File: src/rtl/calculator_pkg.sv
// calculator_pkg: shared widths and the result-drain state type and FIFO depth
package calculator_pkg;
    localparam int ADDR_W = 9;
    localparam int MEM_WORD_SIZE = 64;
    localparam int DRAIN_FIFO_DEPTH = 4;
    typedef enum logic [1:0] {DR_IDLE, DR_READ, DR_DRAIN, DR_DONE} drain_state_t;
endpackage

File: src/rtl/drain_fifo.sv
// drain_fifo: synchronous FIFO (WIDTH x DEPTH) buffering words read back from the result SRAMs
//  clk_i, rst_i : clock, synchronous active-high reset (flushes contents)
//  push, din    : write din when push
//  pop, dout    : dout is the head word; pop removes it
//  full, empty  : occupancy flags
//  count        : number of stored words (0..DEPTH)
module drain_fifo
    import calculator_pkg::*;
#(
    parameter int DEPTH = DRAIN_FIFO_DEPTH,
    parameter int WIDTH = MEM_WORD_SIZE,
    localparam int PW = $clog2(DEPTH),
    localparam int CW = PW + 1
)(
    input  logic             clk_i,
    input  logic             rst_i,
    input  logic             push,
    input  logic [WIDTH-1:0] din,
    input  logic             pop,
    output logic [WIDTH-1:0] dout,
    output logic             full,
    output logic             empty,
    output logic [CW-1:0]    count
);
    logic [WIDTH-1:0] mem [DEPTH];
    logic [PW-1:0] wr_ptr, rd_ptr;
    logic do_push, do_pop;
    // a push into a full FIFO is accepted only when the head leaves in the same cycle
    assign do_push = push && (!full || pop);
    assign do_pop = pop && !empty;
    assign full = count == CW'(DEPTH);
    assign empty = count == '0;
    assign dout = mem[rd_ptr];
    always_ff @(posedge clk_i) begin
        if (do_push) mem[wr_ptr] <= din;
    end
    always_ff @(posedge clk_i) begin
        if (rst_i) begin
            wr_ptr <= '0;
            rd_ptr <= '0;
            count <= '0;
        end else begin
            if (do_push) wr_ptr <= wr_ptr + 1'b1;
            if (do_pop) rd_ptr <= rd_ptr + 1'b1;
            count <= count + CW'(do_push) - CW'(do_pop);
        end
    end
endmodule

File: src/rtl/result_drain.sv
// result_drain: reads an inclusive SRAM address range and streams the words over valid/ready
//  clk_i, rst_i              : clock, synchronous active-high reset
//  start_i                   : pulse to latch start_addr_i/end_addr_i and begin (ignored unless idle)
//  read_o, r_addr_o          : SRAM port-1 read enable and address
//  r_data_i                  : SRAM read data, valid the cycle after read_o
//  data_o, valid_o, ready_i  : output stream, transfer on valid_o & ready_i
//  busy_o                    : range in progress
//  done_o                    : one-cycle pulse after the final word is accepted
//  last_o                    : final word of the range (only with RESULT_DRAIN_LAST_EN defined)
module result_drain
    import calculator_pkg::*;
#(
    parameter int FIFO_DEPTH = DRAIN_FIFO_DEPTH
)(
    input  logic                     clk_i,
    input  logic                     rst_i,
    input  logic                     start_i,
    input  logic [ADDR_W-1:0]        start_addr_i,
    input  logic [ADDR_W-1:0]        end_addr_i,
    output logic                     read_o,
    output logic [ADDR_W-1:0]        r_addr_o,
    input  logic [MEM_WORD_SIZE-1:0] r_data_i,
    output logic [MEM_WORD_SIZE-1:0] data_o,
    output logic                     valid_o,
    input  logic                     ready_i,
    output logic                     busy_o,
    output logic                     done_o
`ifdef RESULT_DRAIN_LAST_EN
    ,output logic                    last_o
`endif
);
    localparam int CW = $clog2(FIFO_DEPTH) + 1;
    drain_state_t state, state_nx;
    logic [ADDR_W-1:0] addr, remain;
    logic inflight, pop, empty, full, credit;
    logic [CW-1:0] count;
    logic [MEM_WORD_SIZE-1:0] head;
    drain_fifo #(.DEPTH(FIFO_DEPTH), .WIDTH(MEM_WORD_SIZE)) u_fifo (
        .clk_i(clk_i),
        .rst_i(rst_i),
        .push(inflight),
        .din(r_data_i),
        .pop(pop),
        .dout(head),
        .full(full),
        .empty(empty),
        .count(count)
    );
    // count + inflight never exceeds FIFO_DEPTH, so a same-cycle pop always frees a slot and
    // otherwise a slot is free unless the FIFO is full or one short with a word still in flight
    assign credit = pop || !(full || (count == CW'(FIFO_DEPTH - 1) && inflight));
    assign r_addr_o = addr;
    always_ff @(posedge clk_i) begin
        if (rst_i) state <= DR_IDLE;
        else state <= state_nx;
    end
    always_comb begin
        state_nx = state;
        case (state)
            DR_IDLE: state_nx = start_i ? DR_READ : DR_IDLE;
            DR_READ: state_nx = (read_o && remain == '0) ? DR_DRAIN : DR_READ;
            DR_DRAIN: state_nx = (empty && !inflight) ? DR_DONE : DR_DRAIN;
            default: state_nx = DR_IDLE;
        endcase
    end
    always_comb begin
        read_o = (state == DR_READ) && credit;
        busy_o = (state == DR_READ) || (state == DR_DRAIN);
        done_o = state == DR_DONE;
        valid_o = !empty;
        data_o = valid_o ? head : '0;
        pop = valid_o && ready_i;
    end
    always_ff @(posedge clk_i) begin
        if (rst_i) begin
            addr <= '0;
            remain <= '0;
            inflight <= 1'b0;
        end else begin
            inflight <= read_o;
            if (state == DR_IDLE && start_i) begin
                addr <= start_addr_i;
                remain <= end_addr_i - start_addr_i;
            end else if (read_o) begin
                addr <= addr + 1'b1;
                remain <= remain - 1'b1;
            end
        end
    end
`ifdef RESULT_DRAIN_LAST_EN
    // words still to be accepted after the current head; zero marks the head as the final word
    logic [ADDR_W-1:0] left;
    always_ff @(posedge clk_i) begin
        if (rst_i) left <= '0;
        else if (state == DR_IDLE && start_i) left <= end_addr_i - start_addr_i;
        else if (pop) left <= left - 1'b1;
    end
    assign last_o = valid_o && left == '0;
`endif
endmodule

File: config.mk
export PLATFORM = ihp-sg13g2
export DESIGN_NAME = result_drain
export DESIGN_NICKNAME = d
export VERILOG_FILES = /design/src/rtl/calculator_pkg.sv /design/src/rtl/drain_fifo.sv /design/src/rtl/result_drain.sv
export SDC_FILE = /design/constraint.sdc
export NUM_CORES = 1
export LEC_CHECK = 0
export CORE_AREA = 18 18 277 203
export DETAILED_ROUTE_END_ITERATION = 10
export DIE_AREA = 0 0 295 221
export DONT_BUFFER_PORTS = 1
export PLACE_DENSITY = 0.71
export SYNTH_ARGS = -nofsm -noshare
export SYNTH_HDL_FRONTEND = slang
export SYNTH_SLANG_ARGS = --single-unit
File: constraint.sdc
create_clock -name clk_i -period 2.4 [get_ports clk_i]
set_input_delay 0.72 -clock clk_i [delete_from_list [all_inputs] [get_ports clk_i]]
set_output_delay 0.72 -clock clk_i [all_outputs]
set_load 0.1 [all_outputs]
==> results.sh <==
export IMPL_cts_resized_gates=0
export IMPL_placementRows=48
export IMPL_vias=7969
export IMPL_synthesis_area_per_instance_um2=25.9
export IMPL_start_util_pct=52.5
export IMPL_ctsRootBufferMaster="buf_8"
export IMPL_vias_in_the_first_global_route=8785
export IMPL_metal2Wirelength_mm=21.7
export IMPL_ir_worst_vdd_v=0.00483
export IMPL_tns_ns=0
export IMPL_critical_path_max_stage_delay_ns=0.25
export IMPL_die_height_um=221
export IMPL_setup_repair_after_global_routing_missed_its_margin="no"
export IMPL_route_antenna_remaining_nets=0
export IMPL_ys_seq_area_share_pct=56.9
export IMPL_die_footprint_mm2=0.0652
export IMPL_grt_use_total_pct=8.30
export IMPL_die_x_extent_um=295
export IMPL_min_delay_start="u_fifo.mem[3][0]"
export IMPL_grt_pass1_wl_mm=63.3
export IMPL_crit_slowest_cell="mux4_1"
export IMPL_yosys_reg_bits=286
export IMPL_worstHoldPathCells=1
export IMPL_cp_cell_instances="buf_4, buf_2, buf_1, mux4_1, nor2b_1, buf_8"
export IMPL_netlist_area_leader_share_pct=56.9
export IMPL_reg2reg_from="u_fifo.count[0]"
export IMPL_io_pins=163
export IMPL_endpoint_kind="output pin"
export IMPL_cp_max_fo=8
export IMPL_fillerInstances=2134
export IMPL_post_route_worst_setup_slack_ns=0.171
export IMPL_synth_mux_area_fraction_pct=28.9
export IMPL_synthesis_area_mm2=0.0246
export IMPL_clk_pin_slew_ns=0.02
export IMPL_layout_drive_gt1_share_pct=11.3
export IMPL_taps=0
export IMPL_yosysUniqueCellTypes=37
export IMPL_critical_path_top_delay_family="buffers and inverters"
export IMPL_worstMarginPinSlew_ns=0.522
export IMPL_timing_final_crit_share_pct=92.9
export IMPL_setup_reg_to_reg_worst_slack_ns=0.74
export IMPL_postRouteWirelength_mm=41.4
export IMPL_post_drt_via_cell_ratio=5.77
export IMPL_worst_endpoint_arrival_ns=1.51
export IMPL_place_ws_ns=0.392
export IMPL_multiInputGateArea_mm2=0.00969
export IMPL_path_buf_inv=4
export IMPL_initial_antenna_violation_count=0
export IMPL_cap_viol_max_count=0
export IMPL_detailed_place_hpwl_mm=31.8
export IMPL_cts_hold_repair_buffers=0
export IMPL_worst_clock_skew_ns=0.00411
export IMPL_synth_comb_area_leader="multiplexers"
export IMPL_grt_max_degree=29
export IMPL_post_synthesis_compound_gate_area_fraction_pct=2.10
export IMPL_core_area_mm2=0.0469
export IMPL_outcome="finished, final reports clean"
export IMPL_p_leak_nw=1290
export IMPL_sequential_cell_area_mm2=0.0140
export IMPL_fanout_violations=0
export IMPL_wl_metal4_um=442
export IMPL_top_post_synthesis_cells_by_area="dfrbpq_1 (57%), mux2_1 (19%), mux4_1 (9.9%)"
export IMPL_worstHoldPathType="reg2reg"
export IMPL_cts_htree_levels=3
export IMPL_clock_latency_ns=0.31
export IMPL_power_density_mw_per_mm2=518
export IMPL_report_final_hold_viol_count=0
export IMPL_relative_max_transition_margin_pct=79.2
export IMPL_cts_setup_buffers=0
export IMPL_syn_inst=953
export IMPL_worstHoldEndpoint="u_fifo.mem[3][0]"
export IMPL_global_route_overflow_total=0
export IMPL_antenna_cells_inserted=0
export IMPL_numClockSinks=286
export IMPL_portBuffers=0
export IMPL_yosys_area_share_simple_pct=7.14
export IMPL_post_detailed_route_wirelength_per_cell_um=29.9
export IMPL_synthDominantAreaCellType="dfrbpq_1"
export IMPL_remaining_drc_errors=0
export IMPL_cts_max_path_buffers=3
export IMPL_synth_warning_count=1
export IMPL_criticalPathCategory="reg2out"
export IMPL_first_pass_iters=4
export IMPL_cp_data_required_time_ns=1.68
export IMPL_design_final_nets=1465
export IMPL_rr_worst_depth=9
export IMPL_worstReg2RegEnd="u_fifo.mem[1][23]"
export IMPL_achievable_frequency_mhz=449
export IMPL_tritoncts="done"
export IMPL_place_gp_congestion=0.539
export IMPL_synth_xor_xnor_area_share_pct=1.18
export IMPL_worstSetupStartpointType="flip-flop"
export IMPL_fin_crit_ns=2.23
export IMPL_report_final_setup_viol=0
export IMPL_metal3WireLength_mm=19.3
export IMPL_slew_viol_final=0
export IMPL_cts_buffers_inserted=45
export IMPL_flow_area_growth_from_synthesis_pct=21.3
export IMPL_drt_first_iter_violations=310
-- worst reg2reg max path: stages, from the launching register on --
cell and delay [ns]:
dfrbpq_1 0.24, nor2_2 0.09, nand2_1 0.07, o21ai_1 0.24, inv_2 0.09, nand2_2 0.05
or2_1 0.19, buf_4 0.20, buf_2 0.18, mux2_1 0.20
-- synth_stat cells, drive strengths merged --
library cell and instances:
nor3 11, buf 66, xnor2 10, a21oi 17, mux4 64, nor4 14, or2 1, inv 16
nand2b 9, a21o 1, and2 8, a221oi 8, nand2 19, dfrbpq 286, tiehi 1, o21ai 21
nand3b 3, xor2 10, and3 1, nand3 4, or3 4, nand4 2, mux2 258, nor2 36
and4 1, nor2b 78, a22oi 4
-- routing by layer --
layer   GRT usage [%]  vias up  part of all wire, %
Metal5              0        -                    0
Metal4              0        0                  1.1
Metal3           14.3       66                   47
Metal2           19.3     3594                   52
Metal1              -     4309                    -
-- power breakdown --
part | switching (W) | internal, W
sequential | 0.000510 | 0.00817
clock | 0.00139 | 0.00269
combinational | 0.00113 | 0.00157
total | 0.00304 | 0.0124
-- placed cells by master, fill, tap and decap left out, drive strengths merged --
cell type | netlist | final
a21o | 1 | 1
a21oi | 17 | 17
a221oi | 8 | 8
a22oi | 4 | 4
and2 | 8 | 8
and3 | 1 | 1
and4 | 1 | 1
buf | 66 | 209
dfrbpq | 286 | 286
inv | 16 | 17
mux2 | 258 | 258
mux4 | 64 | 64
nand2 | 19 | 19
nand2b | 9 | 9
nand3 | 4 | 4
nand3b | 3 | 3
nand4 | 2 | 2
nor2 | 36 | 36
nor2b | 78 | 78
nor3 | 11 | 11
nor4 | 14 | 14
o21ai | 21 | 21
or2 | 1 | 1
or3 | 4 | 4
tiehi | 1 | 286
xnor2 | 10 | 10
xor2 | 10 | 10
-- registers in the layout (all words and copies together) (netlist names), named ones only --
name / flops
state: 2
u_fifo.rd_ptr: 2
u_fifo.wr_ptr: 2
u_fifo.count: 3
inflight: 1
remain: 9
u_fifo.mem: 256
r_addr_o: 9
-- per-stage QoR --
step	area [µm²]	cells	utilization, %	power [W]	hold WS (ns)
after global routing	29900	1382	63.7	0.0159	0.322
final	29900	1382	63.7	0.0155	0.315
after floorplan	26700	1238	-	0.0108	0.299
after detailed placement	27900	1332	59.3	0.0114	0.309
after CTS	29900	1382	63.7	0.0156	0.318
after global placement	27900	1332	59.3	0.0114	0.308
-- worst max path at each step --
| stage | start | to | slack, ns | cells after the start |
|---|---|---|---|---|
| after floorplan | flip-flop | data_o[10] | 0.19 | 4 |
| after global placement | ready_i | u_fifo.mem[2][17] | 0.44 | 6 |
| after detailed placement | ready_i | u_fifo.mem[2][4] | 0.39 | 6 |
| after CTS | flip-flop | data_o[24] | 0.12 | 6 |
| after global routing | u_fifo.count[0] | data_o[40] | 0.02 | 6 |
| final | flip-flop | data_o[24] | 0.17 | 6 |
-- final cells by class --
type | count | area share (%)
Clock buffer | 49 | 6.78
Clock inverter | 1 | 0.0243
Inverter | 16 | 0.304
Multi-Input combinational cell | 584 | 32.4
Sequential cell | 286 | 46.9
Tie cell | 286 | 6.95
Timing Repair Buffer | 160 | 6.65
-- kinds of logic (layout without fill, tap and decap cells) --
logic type,Yosys count,count (layout)
muxes,322,322
AOI/OAI and AO/OA,51,51
and+or+nand+nor,191,191
DFF,286,286
other,1,286
buffers and inverters,82,226
xor gates and xnor gates,20,20
Note: power is estimated with default switching activity, not from simulation.
